### config.mk
export PLATFORM = ihp-sg13g2
export DESIGN_NAME = regfile_write_queue_flat
export DESIGN_NICKNAME = d
export VERILOG_FILES = /design/src/rtl/rf_pkg.sv /design/src/rtl/regfile_write_queue_if.sv /design/src/rtl/regfile_wq_match.sv /design/src/rtl/regfile_write_queue.sv /design/src/flat_wrapper.sv
export SDC_FILE = /design/constraint.sdc
export NUM_CORES = 1
export LEC_CHECK = 0
export ABC_AREA = 1
export BUFFER_PORTS_ARGS = -buffer_cell sg13g2_buf_2
export CORE_ASPECT_RATIO = 1.4
export CORE_MARGIN = 30
export CORE_UTILIZATION = 45
export CTS_CLUSTER_DIAMETER = 60
export DETAILED_ROUTE_END_ITERATION = 16
export PLACE_DENSITY = 0.7
export SYNTH_ARGS = -nofsm -noshare
export SYNTH_HDL_FRONTEND = slang
export SYNTH_SLANG_ARGS = --single-unit
### constraint.sdc
create_clock -name clk -period 1.58 [get_ports clk]
set_input_delay 0.079 -clock clk [delete_from_list [all_inputs] [get_ports clk]]
set_output_delay 0.079 -clock clk [all_outputs]
set_load 0.05 [all_outputs]
### src/rtl/rf_pkg.sv
// rtl/rf_pkg.sv - shared register-file widths and write-request type
package rf_pkg;
    localparam int RF_ADDR_W   = 4;
    localparam int RF_DATA_W   = 32;
    localparam int RF_NUM_REGS = 16;

    typedef struct packed {
        logic [RF_ADDR_W-1:0] addr;
        logic [RF_DATA_W-1:0] data;
    } rf_wr_req_t;
endpackage

### src/rtl/regfile_write_queue_if.sv
// rtl/regfile_write_queue_if.sv - write-request handshake into the write queue
interface regfile_write_queue_if
    import rf_pkg::*;
#(
    parameter int ADDR_W = RF_ADDR_W,
    parameter int DATA_W = RF_DATA_W
);
    logic              wr_valid;
    logic              wr_ready;
    logic [ADDR_W-1:0] wr_addr;
    logic [DATA_W-1:0] wr_data;

    modport master (output wr_valid, output wr_addr, output wr_data, input wr_ready);
    modport slave  (input wr_valid, input wr_addr, input wr_data, output wr_ready);
endinterface

### src/rtl/regfile_wq_match.sv
// rtl/regfile_wq_match.sv - youngest-match bypass search over queue entries and rf stage
module regfile_wq_match
    import rf_pkg::*;
#(
    parameter int DEPTH  = 4,
    parameter int ADDR_W = RF_ADDR_W,
    parameter int DATA_W = RF_DATA_W,
    localparam int PTR_W = $clog2(DEPTH)
) (
    input  logic [ADDR_W-1:0] entry_addr [DEPTH],
    input  logic [DATA_W-1:0] entry_data [DEPTH],
    input  logic [DEPTH-1:0]  entry_valid,
    input  logic [PTR_W-1:0]  head,
    input  logic              stage_ld,
    input  logic [ADDR_W-1:0] stage_sel,
    input  logic [DATA_W-1:0] stage_data,
    input  logic [ADDR_W-1:0] rd_addr,
    input  logic [DATA_W-1:0] rf_q,
    output logic              hit,
    output logic [DATA_W-1:0] data
);
    logic [PTR_W-1:0] idx;

    // Walk oldest to youngest so a later match overrides: the youngest write wins.
    always_comb begin
        hit  = 1'b0;
        data = rf_q;
        idx  = '0;
        if (stage_ld && (stage_sel == rd_addr)) begin
            hit  = 1'b1;
            data = stage_data;
        end
        for (int i = 0; i < DEPTH; i++) begin
            idx = head + PTR_W'(i);
            if (entry_valid[idx] && (entry_addr[idx] == rd_addr)) begin
                hit  = 1'b1;
                data = entry_data[idx];
            end
        end
    end
endmodule

### src/rtl/regfile_write_queue.sv
// rtl/regfile_write_queue.sv - write-back FIFO draining into the register file with read bypass
module regfile_write_queue
    import rf_pkg::*;
#(
    parameter int DATA_W = RF_DATA_W,
    parameter int ADDR_W = RF_ADDR_W,
    parameter int DEPTH  = 4,
    localparam int CNT_W = $clog2(DEPTH + 1)
) (
    input  logic                  clk,
    input  logic                  reset,
    regfile_write_queue_if.slave  wr,
    input  logic                  drain_en,
    output logic                  rf_ld,
    output logic [ADDR_W-1:0]     rf_sel,
    output logic [DATA_W-1:0]     rf_data,
    input  logic [ADDR_W-1:0]     rd_addr_a,
    input  logic [ADDR_W-1:0]     rd_addr_b,
    input  logic [DATA_W-1:0]     rf_q_a,
    input  logic [DATA_W-1:0]     rf_q_b,
    output logic [DATA_W-1:0]     rd_data_a,
    output logic [DATA_W-1:0]     rd_data_b,
    output logic                  hit_a,
    output logic                  hit_b,
    output logic [CNT_W-1:0]      count
);
    localparam int PTR_W = $clog2(DEPTH);

    logic [ADDR_W-1:0] ent_addr [DEPTH];
    logic [DATA_W-1:0] ent_data [DEPTH];
    logic [DEPTH-1:0]  ent_valid;
    logic [PTR_W-1:0]  wr_ptr;
    logic [PTR_W-1:0]  rd_ptr;
    logic              push;
    logic              pop;

    assign wr.wr_ready = (count != CNT_W'(DEPTH));
    assign push        = wr.wr_valid & wr.wr_ready;
    assign pop         = drain_en & (count != '0);

    // Payload storage needs no reset; ent_valid gates every use of it.
    always_ff @(posedge clk) begin
        if (push) begin
            ent_addr[wr_ptr] <= wr.wr_addr;
            ent_data[wr_ptr] <= wr.wr_data;
        end
    end

    always_ff @(posedge clk or negedge reset) begin
        if (!reset) begin
            wr_ptr    <= '0;
            rd_ptr    <= '0;
            count     <= '0;
            ent_valid <= '0;
            rf_ld     <= 1'b0;
            rf_sel    <= '0;
            rf_data   <= '0;
        end else begin
            if (push) begin
                ent_valid[wr_ptr] <= 1'b1;
                wr_ptr            <= wr_ptr + PTR_W'(1);
            end
            if (pop) begin
                ent_valid[rd_ptr] <= 1'b0;
                rd_ptr            <= rd_ptr + PTR_W'(1);
                rf_ld             <= 1'b1;
                rf_sel            <= ent_addr[rd_ptr];
                rf_data           <= ent_data[rd_ptr];
            end else begin
                rf_ld <= 1'b0;
            end
            case ({push, pop})
                2'b10:   count <= count + CNT_W'(1);
                2'b01:   count <= count - CNT_W'(1);
                default: count <= count;
            endcase
        end
    end

    regfile_wq_match #(.DEPTH(DEPTH), .ADDR_W(ADDR_W), .DATA_W(DATA_W)) u_match_a (
        .entry_addr  (ent_addr),
        .entry_data  (ent_data),
        .entry_valid (ent_valid),
        .head        (rd_ptr),
        .stage_ld    (rf_ld),
        .stage_sel   (rf_sel),
        .stage_data  (rf_data),
        .rd_addr     (rd_addr_a),
        .rf_q        (rf_q_a),
        .hit         (hit_a),
        .data        (rd_data_a)
    );

    regfile_wq_match #(.DEPTH(DEPTH), .ADDR_W(ADDR_W), .DATA_W(DATA_W)) u_match_b (
        .entry_addr  (ent_addr),
        .entry_data  (ent_data),
        .entry_valid (ent_valid),
        .head        (rd_ptr),
        .stage_ld    (rf_ld),
        .stage_sel   (rf_sel),
        .stage_data  (rf_data),
        .rd_addr     (rd_addr_b),
        .rf_q        (rf_q_b),
        .hit         (hit_b),
        .data        (rd_data_b)
    );
endmodule

### src/flat_wrapper.sv
// flat-port wrapper written by rule: the top's interface ports become plain ports
module regfile_write_queue_flat import rf_pkg::*;
#(
    parameter int DATA_W = RF_DATA_W,
    parameter int ADDR_W = RF_ADDR_W,
    parameter int DEPTH  = 4,
    localparam int CNT_W = $clog2(DEPTH + 1)
)
  (clk, reset, drain_en, rf_ld, rf_sel, rf_data, rd_addr_a, rd_addr_b, rf_q_a, rf_q_b, rd_data_a, rd_data_b, hit_a, hit_b, count, wr_wr_valid, wr_wr_addr, wr_wr_data, wr_wr_ready);
  regfile_write_queue_if #(.ADDR_W(ADDR_W), .DATA_W(DATA_W)) wr_i ();
  input  logic clk;
  input  logic reset;
  input  logic drain_en;
  output logic rf_ld;
  output logic [ADDR_W-1:0] rf_sel;
  output logic [DATA_W-1:0] rf_data;
  input  logic [ADDR_W-1:0] rd_addr_a;
  input  logic [ADDR_W-1:0] rd_addr_b;
  input  logic [DATA_W-1:0] rf_q_a;
  input  logic [DATA_W-1:0] rf_q_b;
  output logic [DATA_W-1:0] rd_data_a;
  output logic [DATA_W-1:0] rd_data_b;
  output logic hit_a;
  output logic hit_b;
  output logic [CNT_W-1:0] count;
  input wire logic [$bits(wr_i.wr_valid)-1:0] wr_wr_valid;
  input wire logic [$bits(wr_i.wr_addr)-1:0] wr_wr_addr;
  input wire logic [$bits(wr_i.wr_data)-1:0] wr_wr_data;
  output wire logic [$bits(wr_i.wr_ready)-1:0] wr_wr_ready;
  assign wr_i.wr_valid = wr_wr_valid;
  assign wr_i.wr_addr = wr_wr_addr;
  assign wr_i.wr_data = wr_wr_data;
  assign wr_wr_ready = wr_i.wr_ready;
  regfile_write_queue #(.DATA_W(DATA_W), .ADDR_W(ADDR_W), .DEPTH(DEPTH)) u_core (.clk(clk), .reset(reset), .wr(wr_i), .drain_en(drain_en), .rf_ld(rf_ld), .rf_sel(rf_sel), .rf_data(rf_data), .rd_addr_a(rd_addr_a), .rd_addr_b(rd_addr_b), .rf_q_a(rf_q_a), .rf_q_b(rf_q_b), .rd_data_a(rd_data_a), .rd_data_b(rd_data_b), .hit_a(hit_a), .hit_b(hit_b), .count(count));
endmodule
Word-level counts from Yosys, hierarchy flattened:

Index checks and enable logic that the tools add are counted.
Widths: inputs -> output; s select.

* add/subtract/negate cells: 6
* $lt $le $gt $ge: 13
* equality and inequality tests: 13
* mux-type cells: 66
* bitwise gates (word level): 10
* reduce and logical (&&, ||, !) cells: 15

Operator list (count)
* $mux 32: 19
* $bmux 32 s2: 4
* $bwmux 128: 1
* $demux 32 s2: 1
* $mux 4: 11
* $eq 4x4->1: 10
* $bmux 4 s2: 4
* $mux 1: 17
* $bwmux 16: 1
* $ge 3x3->1 const B: 5
* $lt 2x3->1 const B: 5
* $not 2->3: 5
* $logic_and 1x1->1: 13
* $bmux 1 s2: 4
* $demux 4 s2: 1
* $pmux 3 s2: 1
* $add 2x1->2 const B: 2
* $add 2x2->2 const B: 2
* $and 4x4->4: 1
* $demux 1 s2: 2
* $ge 2x1->1 const B: 2
* $not 4->4: 1
* $or 4x4->4: 1
* $add 3x1->3 const B: 1
* 8 further kinds: 9

* register bits after elaboration: 192
* output and inout bits: 107
* word-level logic and storage cells: 138

Depth between registers and ports, before layout:

Gate-level depths: netlist of run 1.

* depth in word-level cells: 10
* depth in mapped cells: 18
* mapped depth without buffers: 14

By module:

Synthesis of run 1 repeated with hierarchy kept, for this count alone.

* cell total of the unflattened synthesis: 3485
* area total of the unflattened synthesis: 38782.6 µm²

Modules (own cells, without submodules)
* regfile_wq_match: times used 2, cells each 1302, area each 11494.2 µm², seq. area each 0.0 µm²
* regfile_write_queue: times used 1, cells each 881, area each 15794.2 µm², seq. area each 9405.8 µm²

Least setup slack after synthesis of run 1:

No wires, ideal clock.

* path kind: register -> output
* start: register u_core.rd_ptr[0]
* end: output port hit_a
* data arrival time: 1625 ps
* required time: 1501 ps
* setup slack: -124 ps
* cell stages (with the launch flop): 13
* buffers on the path: 6
* path through: dfrbpq_1 -> buf_8 -> buf_16 -> xor2_1 -> buf_8 -> buf_16 -> o21ai_1 -> xnor2_1 -> nor3_1 -> nand2_1 -> buf_8 -> buf_4 -> nand4_1

* cells in the longest elaborated chain, start to end: 10
* elaborated cells on any way between the ends: 39
* those cells by class: add/sub (3); eq/ne (4); mux (24); bitwise (4); reduce/logical (4)

Ends and longest elaborated chain
* start: declaration: RTL line regfile_write_queue.sv:33 `logic [PTR_W-1:0] rd_ptr;`
* start signal: assignment: RTL line regfile_write_queue.sv:65 `rd_ptr <= rd_ptr + PTR_W'(1);`
* $add 2x1->2 or $not 2->3 (tied branches): RTL line regfile_wq_match.sv:34, regfile_wq_match.sv:35
* $not 2->3 (implied by the code) or $bmux 4 s2 (tied branches): RTL line regfile_wq_match.sv:35 `if (entry_valid[idx] && (entry_addr[idx] == rd_addr)) begin`
* $bmux 4 s2 or $mux 4 (tied branches): RTL line regfile_wq_match.sv:35
* $mux 4 (implied by the code): RTL line regfile_wq_match.sv:35
* $mux 4 (implied by the code) or $eq 4x4->1 (tied branches): RTL line regfile_wq_match.sv:35
* $eq 4x4->1 or $logic_and 1x1->1 (tied branches): RTL line regfile_wq_match.sv:35
* $logic_and 1x1->1 or $mux 1 (tied branches): RTL line regfile_wq_match.sv:35
* $mux 1 (2 in a row): RTL line regfile_wq_match.sv:35
* $mux 1 *: RTL line regfile_wq_match.sv:35
* end: declaration: RTL line flat_wrapper.sv:23 `output logic hit_a;`

Every way passes the cells marked *; elsewhere a longest branch is shown, timed or not. The select of a mux whose other input is x is not followed.

Final worst setup path of run 1:

* start: register u_core.rd_ptr[0]
* end: output port rd_data_a[19]

* cells in the longest elaborated chain, start to end: 10
* elaborated cells on any way between the ends: 51
* those cells by class: add/sub (3); eq/ne (4); mux (36); bitwise (4); reduce/logical (4)

Ends and longest elaborated chain
* $add 2x1->2 or $not 2->3 (tied branches): RTL line regfile_wq_match.sv:34, regfile_wq_match.sv:35, regfile_wq_match.sv:37
* $not 2->3 (implied by the code) or $bmux 4 s2 (tied branches): RTL line regfile_wq_match.sv:35, regfile_wq_match.sv:37
* $bmux 4 s2 or $mux 4 (tied branches): RTL line regfile_wq_match.sv:35
* $mux 4 (implied by the code): RTL line regfile_wq_match.sv:35
* $mux 4 (implied by the code) or $eq 4x4->1 (tied branches): RTL line regfile_wq_match.sv:35
* $eq 4x4->1 or $logic_and 1x1->1 (tied branches): RTL line regfile_wq_match.sv:35
* $logic_and 1x1->1 or $mux 32 (tied branches): RTL line regfile_wq_match.sv:35
* $mux 32 (2 in a row): RTL line regfile_wq_match.sv:35
* $mux 32 *: RTL line regfile_wq_match.sv:35
* end: declaration: RTL line flat_wrapper.sv:21 `output logic [DATA_W-1:0] rd_data_a;`

Marks and branches as above.

==> metrics.md, run 1 <==
| Metric | Value |
|---|---|
| Synthesized area | `around 29000 µm²` |
| Buffers on Ports | `between 200 and 250` |
| Via density per instance | `between 5 and 6` |
| Max incr delay on CP | `between 200 and 250 ps` |
| CTS tree | `done` |
| Root buffer selected by CTS | `buf_16` |
| Via Count | `18800` |
| Yosys warning total | `1` |
| Area Growth Syn to Fin | `40.7%` |
| WP data arrival | `2020 ps` |
| Die height | `about 360 µm` |
| Slew headroom | `0.875` |
| RSZ-0062 raised after global routing | `true` |
| Ys flop type | `dfrbpq_1` |
| Maximum level of the CTS H-tree | `5` |
| HP Class | `in -> reg` |
| Crit Path Class | `reg -> out` |
| #FFs+latches synth | `192` |
| CP max FO | `8` |
| WL per Instance | `about 25 µm` |
| Final #Nets | `approximately 3400` |
| Row cnt | `slightly below 80` |
| Die X | `roughly 270 µm` |
| CTS sink cnt | `between 150 and 200` |
| Initial core utilization | `0.452` |
| First-pass GRT wire length | `120000 µm` |
| Syn Area/Cell | `about 12 µm²` |
| Max Buffers Root-to-Sink | `3` |
| Clock-pin slew on the worst setup and hold paths | `around 20 ps` |
| Crit path max-delay family | `simple AND/OR/NAND/NOR gates` |
| GRT overflow | `0` |
| Largest net degree at the start of global routing | `17` |
| Sequential area share after synthesis | `0.327` |
| Failing checks | `fanout limit, setup timing` |
| DRT Pass-1 Iters | `5` |
| Gate Count Post-Synth | `2458` |
| Final Cycle Share | `1.33` |
| Final Hold Fails | `0` |
| Crit-path cells | `buf_8 -> buf_8 -> nand2_2 -> nand3_1 -> nand2_2 -> xnor2_1 -> nor3_2 -> buf_8 -> nand2_2 -> buf_8 -> buf_1 -> nand2_1 -> nand3_1 -> nand2_1 -> a21oi_2 -> buf_8` |
| Worst path most repeated cell | `buf_8` |
| Fmax | `~480 MHz` |
| CTS Buf Count | `49` |
| Worst Max-Slew Pin Slew | `about 310 ps` |
| Max Transition Viols Final | `0` |
| Post-Route WL | `between 80000 and 90000 µm` |
| Yosys cell types | `32` |
| Initial DRC count | `between 1000 and 1500` |
| Nature of the critical path startpoint | `register` |
| Max-fanout violation count | `1` |
| Initial antenna violation count | `0` |
| CP max-delay cell | `dfrbpq_2` |
| ANT cells | `0` |
| Post-layout worst setup margin | `-520 ps` |
| Fill cell count | `approximately 3300` |
| Worst-Skew Late Latency | `around 310 ps` |
| Req. time, crit path | `1500 ps` |
| Vias in the first global route | `about 18000` |
| Routed Antenna Nets | `0` |
| Hpwl dp | `~65000 µm` |
| Total GRT Usage | `0.104` |
| # Taps | `0` |
| # Max-Cap Violations | `0` |
| Status | `finished, violations left` |
| Core Area | `63600 µm²` |
| Critical path endpoint category | `output pin` |
| Final setup viols | `between 60 and 70` |
| Ratio of cells with drive above 1 in the final layout | `0.226` |
| Reg2Reg Setup Slack | `-510 ps` |
| GP Congestion | `a little under 0.6` |
| Final core occ | `0.636` |
| Clock skew | `around 22 ps` |
| Ports | `roughly 220` |
| Die area | `98400 µm²` |
| Fin crit period | `2100 ps` |
| Bufs and invs on worst path | `6` |
| Drt drc | `0` |
[cell usage in the layout (no fill, tap or decap)]
master         instances
buf_2                219
buf_1                361
nand3_1              124
tiehi                144
dfrbpq_1             190
a21oi_1              101
xor2_1                 5
buf_8                148
nand2_2              145
nor2b_2                3
inv_4                  2
nand4_1                3
dlygate4sd3_1         30
nor3_2                 3
mux2_1                 5
buf_16                72
inv_16                 1
nor2_1               312
inv_8                  4
a21o_1                 9
a21oi_2               22
nand2b_1              58
nor3_1                 1
nand2_1              553
nor2_2                56
a22oi_1                6
xnor2_1               27
o21ai_1              435
inv_2                  5
nand2b_2              12
buf_4                 48
inv_1                175
dfrbpq_2               2
nand3b_1               3
[logic make-up (layout without fill, tap and decap cells)]
logic type                Yosys count  after routing  synth area share
and+or+nand+nor                  1273           1273             0.345
xor gates and xnor gates           32             32            0.0161
muxes                               5              5           0.00315
DFF                               192            192             0.327
buffers and inverters             382           1065             0.127
other                               1            144          0.000252
AOI/OAI and AO/OA                 573            573             0.182
[area by class of cell]
class,instances,area [µm²],share of cell area
tie,144,1050,0.0258
inverter,187,1120,0.0276
clock buffer,49,2220,0.0549
multi-input combinational,1883,16400,0.404
sequential,192,9410,0.232
timing repair buffer,829,10300,0.255
[metrics by stage]
step	area, µm²	hold WS, ps	instances	setup slack (ps)	TNS, ps
after floorplan	30100	176	2601	-111	-149
after global placement	34700	273	3140	-279	-12520
after detailed placement	34700	275	3144	-420	-17850
after CTS	39500	0.341	3259	-491	-29460
after global routing	40500	5.13	3284	-660	-40360
final	40500	38.2	3284	-520	-31060
[worst paths after layout]
check                                       from                  to  depth (start not counted)
worst min register to register  u_core.wr_ptr[0]    u_core.wr_ptr[0]                          1
max in group asynchronous                  reset        u_core.rf_ld                          3
worst min-delay path               wr_wr_addr[2]  u_core.ent_addr[6]                          3
worst max-delay path            u_core.rd_ptr[0]       rd_data_a[19]                         16
worst max register to register  u_core.rd_ptr[0]  u_core.rf_data[16]                         22
min in group asynchronous                  reset  u_core.rf_data[24]                          2
[worst reg2reg max path, delay by kind of cell (launching register included)]
family	cells	stage delay, ps
AOI/OAI and AO/OA	3	350
buffers and inverters	18	1400
DFF	1	210
and+or+nand+nor	1	30
[routing by layer]
layer / vias up / wire length (µm) / track usage
Metal2: 8556 / 38100 / 0.237
Metal4: 16 / 4200 / 0.00334
Metal1: 9510 / - / -
Metal5: - / 84 / 0
Metal3: 682 / 39200 / 0.181
[synthesized netlist by cell type (4+ instances only)]
library cell / count / share of area
nand2b_2: 11 / 0.0055
nand2_2: 35 / 0.013
buf_16: 8 / 0.013
buf_1: 45 / 0.011
dfrbpq_1: 192 / 0.33
xor2_1: 5 / 0.0025
buf_8: 29 / 0.024
inv_8: 4 / 0.0025
nor2_1: 344 / 0.087
mux2_1: 5 / 0.0032
buf_2: 83 / 0.026
a21oi_1: 121 / 0.038
o21ai_1: 435 / 0.14
nor2_2: 24 / 0.0091
a22oi_1: 6 / 0.0023
xnor2_1: 27 / 0.014
a21o_1: 9 / 0.0040
buf_4: 30 / 0.015
nand3_1: 124 / 0.039
nand2_1: 663 / 0.17
nand2b_1: 59 / 0.019
inv_1: 177 / 0.033
[state kept, by name, indices dropped and copies added (netlist names)]
register and cells:
u_core.rf_data 32, u_core.rf_ld 1, u_core.wr_ptr 2, u_core.rd_ptr 2, u_core.ent_addr 16, u_core.ent_valid 4, u_core.ent_data 128, u_core.count 3
u_core.rf_sel 4
[what timing repair did]
| action | CTS | global route |
|---|---|---|
| hold endpoints to repair | 49 | 14 |
| hold buffers | 23 | 7 |
| endpoints found under the setup margin | 74 | 106 |
| gates resized for setup | 276 | 110 |
| setup buffers | 43 | 29 |
| pin swaps | 47 | 49 |
Power of run 1 is left out: the tool's default activity adds up to more than one toggle a clock period on the data nets, which glitch-free logic cannot reach.
==> inputs of run 2 (changes only) <==
--- a/config.mk
+++ b/config.mk
@@ -13,6 +13,7 @@
 export CTS_CLUSTER_DIAMETER = 60
 export DETAILED_ROUTE_END_ITERATION = 16
 export PLACE_DENSITY = 0.7
+export SETUP_SLACK_MARGIN = 0.2
 export SYNTH_ARGS = -nofsm -noshare
 export SYNTH_HDL_FRONTEND = slang
 export SYNTH_SLANG_ARGS = --single-unit
==> constraint.sdc (replaced) <==
create_clock -name clk -period 2.54 [get_ports clk]
set_input_delay 0.127 -clock clk [delete_from_list [all_inputs] [get_ports clk]]
set_output_delay 0.127 -clock clk [all_outputs]
set_load 0.05 [all_outputs]
==> run 2 against run 1 <==
Net effect:
- global-route usage decreased by 1.0 points
- count of clock-buffer cells in the layout did not move
- first-iteration DRC count down 27%
- sequential cell count stayed put
- sequential share of layout area is 3.5 points higher
- final area is 13% lower
- highest routed layer is now Metal4
- hold slack gained 31 ps
- register-to-register slack better by 1300 ps
- final cell count decreased by 8.9%
- non-clock buffer count is 291 lower
- the run ends with fanout limit unresolved
- die area stayed put
==> metrics.md, run 2 (synthesis gave the netlist of run 1 again) <==
| Metric | Value |
|---|---|
| Post-route setup TNS | `0 ps (was -31060 ps)` |
| Ratio of cells with drive above 1 in the final layout | `0.167 (was 0.226)` |
| Most frequent cells in the layout | `nand2_1, o21ai_1, nor2_1, buf_2, buf_1 (was nand2_1, o21ai_1, buf_1, nor2_1, buf_2)` |
| Worst path most repeated cell | `buf_4 (was buf_8)` |
| FF-to-FF End | `u_core.ent_data[47] (was u_core.rf_data[16])` |
| Initial core utilization | `0.452 (unchanged)` |
| RSZ-0062 raised after global routing | `true (unchanged)` |
| Fin crit period | `~2300 ps` |
| Final Hold Fails | `0 (unchanged)` |
| Final Cycle Share | `0.901` |
| Final setup viols | `0 (was 67)` |
| # hold bufs at CTS | `0 (was 23)` |
| Fmax | `around 440 MHz` |
| Root buffer selected by CTS | `buf_16 (unchanged)` |
| Failing checks | `fanout limit (was fanout limit, setup timing)` |
| WP data arrival | `2160 ps (was 2020 ps)` |
| CTS tree | `done (unchanged)` |
| # Max-Cap Violations | `0 (unchanged)` |
| Area Growth Syn to Fin | `22.4% (was 40.7%)` |
| WL per Instance | `24.5 µm (was 24.8 µm)` |
| Row cnt | `79 (unchanged)` |
| Vias in the first global route | `16900 (was 18100)` |
| Initial antenna violation count | `0 (unchanged)` |
| ANT cells | `0 (unchanged)` |
| Critical path endpoint category | `output pin (unchanged)` |
| Max Transition Viols Final | `0 (unchanged)` |
| R2r worst-path depth | `8 (was 22)` |
| First-pass GRT wire length | `108000 µm (was 120000 µm)` |
| Top reg by flops | `u_core.ent_data (unchanged)` |
| Worst hold start | `wr_wr_addr[3] (was wr_wr_addr[2])` |
| Max incr delay on CP | `250 ps (was 210 ps)` |
| CP max-delay cell | `dfrbpq_2 (unchanged)` |
| Largest register FFs | `128 (unchanged)` |
| Multi-input gate area | `15900 µm² (was 16400 µm²)` |
| Crit Path Class | `reg -> out (unchanged)` |
| Worst Max-Slew Pin Slew | `462 ps (was 313 ps)` |
| Hold Path Sink | `u_core.ent_addr[15] (was u_core.ent_addr[6])` |
| Core Area | `63600 µm² (unchanged)` |
| Die height | `359 µm (unchanged)` |
| Final non-filler cell total | `2993 (was 3284)` |
| Hpwl dp | `60700 µm (was 64800 µm)` |
| Crit-path cells | `buf_2 -> xnor2_1 -> buf_4 -> buf_1 -> mux2_1 -> xnor2_1 -> nor2_1 -> nor2b_2 -> buf_8 -> buf_2 -> buf_4 -> nor2_1 -> nand2_2 -> nand2_1 -> buf_4 (was buf_8 -> buf_8 -> nand2_2 -> nand3_1 -> nand2_2 -> xnor2_1 -> nor3_2 -> buf_8 -> nand2_2 -> buf_8 -> buf_1 -> nand2_1 -> nand3_1 -> nand2_1 -> a21oi_2 -> buf_8)` |
| # Taps | `0 (unchanged)` |
| Worst Hold Path Cells | `3 (unchanged)` |
| GP Congestion | `0.566 (was 0.580)` |
| Req. time, crit path | `2410 ps (was 1500 ps)` |
| Post-Route WL | `73400 µm (was 81500 µm)` |
| Status | `finished, violations left (unchanged)` |
| Nature of the critical path startpoint | `register (unchanged)` |
| CTS Buf Count | `49 (unchanged)` |
| Sequential Area | `9410 µm² (about the same)` |
| DRT Pass-1 Iters | `4 (was 5)` |
| Routed Antenna Nets | `0 (unchanged)` |
| Buffers on Ports | `218 (unchanged)` |
| CTS sink cnt | `192 (unchanged)` |
| HP Class | `in -> reg (unchanged)` |
| Final core occ | `0.554 (was 0.636)` |
| Max Buffers Root-to-Sink | `3 (unchanged)` |
| Ports | `219 (unchanged)` |
| Via Count | `17000 (was 18800)` |
| Die area | `98400 µm² (unchanged)` |
| Reg2Reg Setup Slack | `790 ps (was -510 ps)` |
| Most common cell after layout, fill and taps aside | `nand2_1 (unchanged)` |
| Largest regs | `u_core.ent_data x128, u_core.rf_data x32, u_core.ent_addr x16 (unchanged)` |
| Total GRT Usage | `0.0934 (was 0.104)` |
| Fill cell count | `3772 (was 3323)` |
| Max-fanout violation count | `1 (unchanged)` |
| Via density per instance | `5.68 (was 5.71)` |
| CP max FO | `8 (unchanged)` |
| Final #Nets | `3107 (was 3398)` |
| Initial DRC count | `919 (was 1256)` |
| Drt drc | `0 (unchanged)` |
| GRT overflow | `0 (unchanged)` |
| Placed Cells | `2912 (was 3144)` |
| Largest net degree at the start of global routing | `17 (unchanged)` |
| Slew headroom | `0.816 (was 0.875)` |
| Worst-Skew Late Latency | `310 ps (about the same)` |
| Die X | `274 µm (unchanged)` |
| Critical R2R Launch | `u_core.count[0] (was u_core.rd_ptr[0])` |
| Clock-pin slew on the worst setup and hold paths | `20 ps (about the same)` |
| Clock skew | `17.8 ps (was 21.8 ps)` |
| Maximum level of the CTS H-tree | `5 (unchanged)` |
[run 2: cell count changes in the layout (fill, tap and decap cells not counted), moves of 24 or more]
| cell | change |
|---|---|
| buf_1 | -150 |
| buf_8 | -106 |
| dlygate4sd3_1 | -30 |
| nand2_1 | +90 |
| nand2_2 | -90 |
| nor2_1 | +24 |
| nor2_2 | -24 |
[run 2: worst max-delay path by stage]
stage	cells past startpoint	slack, ps	start	to
after floorplan	12	790	u_core.rd_ptr[0]	hit_a
after global placement	17	300	u_core.rd_ptr[0]	rd_data_a[16]
after detailed placement	20	140	u_core.rd_ptr[0]	rd_data_b[22]
after CTS	20	190	u_core.rd_ptr[0]	rd_data_b[22]
after global routing	18	50	u_core.rd_ptr[0]	rd_data_b[14]
final	15	250	u_core.rd_ptr[0]	rd_data_b[14]
[run 2: repair_timing]
action,4_1_cts,5_1_grt
gates cloned,0,0
pin swaps,4,23
resized for setup,39,197
setup endpoints to repair,66,66
setup buffers,7,25
[run 2: layout make-up]
class / instances / share of cell area
multi-input cells: 1883 / 0.451
inverters: 187 / 0.0309
tie cells: 144 / 0.0296
repair buffers: 538 / 0.159
flip-flops and latches: 192 / 0.267
clock buffers: 49 / 0.0631
[run 2: worst max-delay path: cells and delay by family (launching register included)]
| kind | cells | cell delay, ps |
|---|---|---|
| xor+xnor | 2 | 210 |
| buf+inv | 7 | 820 |
| flops | 1 | 250 |
| mux | 1 | 190 |
| simple gates | 5 | 380 |
[run 2: through the flow]
step | worst slack [ps] | hold WS (ps) | instance area (µm²)
2_1_floorplan | 788 | 224 | 29800
3_3_place_gp | 303 | 275 | 31500
3_5_place_dp | 145 | 278 | 31500
4_1_cts | 187 | 20.5 | 34000
5_1_grt | 50.0 | 4.41 | 35300
6_report | 251 | 69.5 | 35300
[run 2: per-layer routing]
layer	share of wire	vias to the layer above	track usage	wire [µm]
Metal1	-	8907	-	-
Metal2	0.45	7674	0.195	32900
Metal3	0.52	408	0.179	38000
Metal4	0.034	0	0.00132	2510
Metal5	0	-	0	0
Power of run 2 is left out for the same reason.
==> inputs of run 3 (changes only) <==
--- a/config.mk
+++ b/config.mk
@@ -12,8 +12,9 @@
 export CORE_UTILIZATION = 45
 export CTS_CLUSTER_DIAMETER = 60
 export DETAILED_ROUTE_END_ITERATION = 16
-export PLACE_DENSITY = 0.7
+export PLACE_DENSITY = 0.68
 export SETUP_SLACK_MARGIN = 0.2
 export SYNTH_ARGS = -nofsm -noshare
 export SYNTH_HDL_FRONTEND = slang
+export SYNTH_HIERARCHICAL = 1
 export SYNTH_SLANG_ARGS = --single-unit
==> run 3 against run 2 <==
Net effect:
- the run still ends with fanout limit unresolved
- area after synthesis is 35% higher
- critical path depth is 1 higher
- sequential share of layout area is 6.1 points lower
- first-iteration DRC count is 70% higher
- clock skew is 7.5 ps lower
- via count is 43% higher
- non-clock buffer count is 167 higher
- wire length is 48% higher
- critical endpoint is now rd_data_b[0]
- highest routed layer is now Metal5
==> metrics.md, run 3 <==
| Metric | Value |
|---|---|
| Bufs and invs on worst path | `6 (was 7)` |
| # Taps | `0 (unchanged)` |
| #FFs+latches synth | `192 (unchanged)` |
| Total GRT Usage | `0.110 (was 0.0934)` |
| Row cnt | `91 (was 79)` |
| Post-Route WL | `109000 µm (was 73400 µm)` |
| Largest register FFs | `128 (unchanged)` |
| Final Cycle Share | `0.865 (was 0.901)` |
| Sequential Area | `9410 µm² (about the same)` |
| Most instantiated library cell after synthesis | `nand2_1 (unchanged)` |
| Final #Nets | `4217 (was 3107)` |
| Syn Area/Cell | `11.1 µm² (was 11.7 µm²)` |
| Critical path endpoint category | `output pin (unchanged)` |
| Yosys top cell area share | `0.243 (was 0.327)` |
| WP data arrival | `2070 ps (was 2160 ps)` |
| DRT Pass-1 Iters | `5 (was 4)` |
| Clock skew | `10.4 ps (was 17.8 ps)` |
| Crit path max-delay family | `buffers and inverters (unchanged)` |
| Fill cell count | `5275 (was 3772)` |
| Final setup viols | `0 (unchanged)` |
| Max Buffers Root-to-Sink | `3 (unchanged)` |
| WHS | `60.1 ps (was 69.5 ps)` |
| Yosys cell types | `29 (was 32)` |
| Initial DRC count | `1558 (was 919)` |
| Die area | `126000 µm² (was 98400 µm²)` |
| ANT cells | `0 (unchanged)` |
| Vias in the first global route | `22400 (was 16900)` |
| Largest area contributor in the synthesized netlist | `dfrbpq_1 (unchanged)` |
| Worst Max-Slew Pin Slew | `474 ps (was 462 ps)` |
| Die height | `407 µm (was 359 µm)` |
| # Max-Cap Violations | `0 (unchanged)` |
| Buffers on Ports | `218 (unchanged)` |
| HP Class | `in -> reg (unchanged)` |
| Top cells by area, synth | `dfrbpq_1, nand2_1, o21ai_1 (unchanged)` |
| Synthesized area | `38800 µm² (was 28800 µm²)` |
| Worst path most repeated cell | `nand2_1 (was buf_4)` |
| Routed Antenna Nets | `0 (unchanged)` |
| Max incr delay on CP | `220 ps (was 250 ps)` |
| Max-fanout violation count | `1 (unchanged)` |
| CTS Buf Count | `49 (unchanged)` |
| RSZ-0062 raised after global routing | `true (unchanged)` |
| Die X | `308 µm (was 274 µm)` |
| Fmax | `455 MHz (was 437 MHz)` |
| Status | `finished, violations left (unchanged)` |
| Root buffer selected by CTS | `buf_16 (unchanged)` |
| Multi-input gate area | `24100 µm² (was 15900 µm²)` |
| Crit Path Class | `reg -> out (unchanged)` |
| CTS sink cnt | `192 (unchanged)` |
| DR WL Metal3 | `48300 µm (was 38000 µm)` |
| Design area | `45700 µm² (was 35300 µm²)` |
| Ys flop type | `dfrbpq_1 (unchanged)` |
| Nature of the critical path startpoint | `register (unchanged)` |
| GRT overflow | `0 (unchanged)` |
| Metal2 WL | `53000 µm (was 32900 µm)` |
| Initial core utilization | `0.455 (was 0.452)` |
| Wire length on Metal4 | `7080 µm (was 2510 µm)` |
| Top post-synthesis cells by count | `nand2_1, o21ai_1, a21oi_1, inv_1, nor2_1 (was nand2_1, o21ai_1, nor2_1, dfrbpq_1, inv_1)` |
| GP Congestion | `0.528 (was 0.566)` |
| WL per Instance | `26.5 µm (was 24.5 µm)` |
| Post-layout worst setup margin | `343 ps (was 251 ps)` |
| Setup WS pre-CTS | `231 ps (was 145 ps)` |
| CP max-delay cell | `dfrbpq_2 (unchanged)` |
| Largest regs | `u_core/ent_data x128, u_core/rf_data x32, u_core/ent_addr x16 (was u_core.ent_data x128, u_core.rf_data x32, u_core.ent_addr x16)` |
| Largest net degree at the start of global routing | `17 (unchanged)` |
| Via Count | `24400 (was 17000)` |
| Req. time, crit path | `2410 ps (about the same)` |
| Crit-path cells | `buf_4 -> xnor2_1 -> buf_4 -> nand2_1 -> o21ai_1 -> and2_1 -> nand2_2 -> buf_8 -> buf_2 -> buf_1 -> nor3_1 -> nor2_1 -> nand2_1 -> nand2_1 -> nand2_2 -> buf_8 (was buf_2 -> xnor2_1 -> buf_4 -> buf_1 -> mux2_1 -> xnor2_1 -> nor2_1 -> nor2b_2 -> buf_8 -> buf_2 -> buf_4 -> nor2_1 -> nand2_2 -> nand2_1 -> buf_4)` |
| Gate Count Post-Synth | `3485 (was 2458)` |
| Initial antenna violation count | `0 (unchanged)` |
| Ratio of cells with drive above 1 in the final layout | `0.186 (was 0.167)` |
| Slew headroom | `0.811 (was 0.816)` |
| Max Transition Viols Final | `0 (unchanged)` |
| Clock-pin slew on the worst setup and hold paths | `20 ps (about the same)` |
| Fin crit period | `2200 ps (was 2290 ps)` |
| Maximum level of the CTS H-tree | `5 (unchanged)` |
| Top reg by flops | `u_core/ent_data (was u_core.ent_data)` |
| Worst-Skew Late Latency | `310 ps (about the same)` |
| Cell Area, Placed | `41500 µm² (was 31500 µm²)` |
| CP max FO | `8 (unchanged)` |
| Sequential area share after synthesis | `0.243 (was 0.327)` |
| Hpwl dp | `88100 µm (was 60700 µm)` |
| CTS tree | `done (unchanged)` |
| Area Growth Syn to Fin | `17.8% (was 22.4%)` |
| Most frequent cells in the layout | `nand2_1, o21ai_1, a21oi_1, buf_2, buf_1 (was nand2_1, o21ai_1, nor2_1, buf_2, buf_1)` |
| Final Hold Fails | `0 (unchanged)` |
| Core Area | `85200 µm² (was 63600 µm²)` |
| Post-route setup TNS | `0 ps (unchanged)` |
| Ports | `219 (unchanged)` |
| Yosys warning total | `6 (was 1)` |
| Via density per instance | `5.94 (was 5.68)` |
| First-pass GRT wire length | `159000 µm (was 108000 µm)` |
| Drt drc | `0 (unchanged)` |
| Failing checks | `fanout limit (unchanged)` |
| Most common cell after layout, fill and taps aside | `nand2_1 (unchanged)` |
## run 3: changes by cell type in the layout (fill, tap and decap cells not counted), moves of 63 or more
cell	before	now
nor2b_1	1	211
nor2_1	336	246
buf_2	212	280
nand2b_1	59	136
a21oi_1	113	301
buf_1	211	274
nand2_2	55	198
nand3_1	124	187
nand2_1	643	737
inv_1	177	273
and2_1	0	66
## run 3: worst paths after layout
check | from | endpoint | slack (ps) | depth (start not counted)
worst max-delay path | u_core/rd_ptr[1] | rd_data_b[0] | 340 | 16
worst min-delay path | wr_wr_data[19] | u_core/ent_data[19] | 60 | 3
worst max register to register | u_core/rd_ptr[0] | u_core/rf_data[8] | 700 | 10
worst min register to register | u_core/ent_valid[2] | u_core/ent_valid[2] | 310 | 2
max in group asynchronous | reset | u_core/rf_data[25] | 1740 | 3
min in group asynchronous | reset | u_core/rf_data[8] | 90 | 1
## run 3: repair_timing
action	CTS	global route
endpoints found under the setup margin	66	66
setup buffers	31	19
gates resized for setup	101	230
pin swaps	8	16
hold endpoints to repair	0	4
hold buffers	0	2
## run 3: logic make-up after synthesis
family | synth area share
AND/OR/NAND/NOR | 0.421
AO/OA/AOI/OAI | 0.188
buffers and inverters | 0.137
flip-flops | 0.243
XOR/XNOR | 0.0112
other | 0.000187
## run 3: tightest hold or removal path, stage by stage
cell,delay (ps)
buf_2,60
inv_1,70
o21ai_1,70
## run 3: metrics by stage
step / util / instances
final: 0.536 / 4103
after floorplan: - / 3628
after CTS: 0.520 / 4082
after detailed placement: 0.487 / 4002
after global routing: 0.536 / 4103
after global placement: 0.487 / 4002
## run 3: final cells by class
cell class,instances,area share
repair buffers,705,0.161
flip-flops and latches,192,0.206
tie cells,144,0.0229
clock buffers,49,0.0487
inverters,280,0.0338
multi-input cells,2733,0.528
## run 3: layer usage
| metal | vias up | global-route usage | part of all wire |
|---|---|---|---|
| Metal5 | - | 0 | 0.0017 |
| Metal4 | 17 | 0.00389 | 0.065 |
| Metal3 | 916 | 0.179 | 0.45 |
| Metal2 | 11100 | 0.265 | 0.49 |
| Metal1 | 12400 | - | - |
Power of run 3 is left out for the same reason.
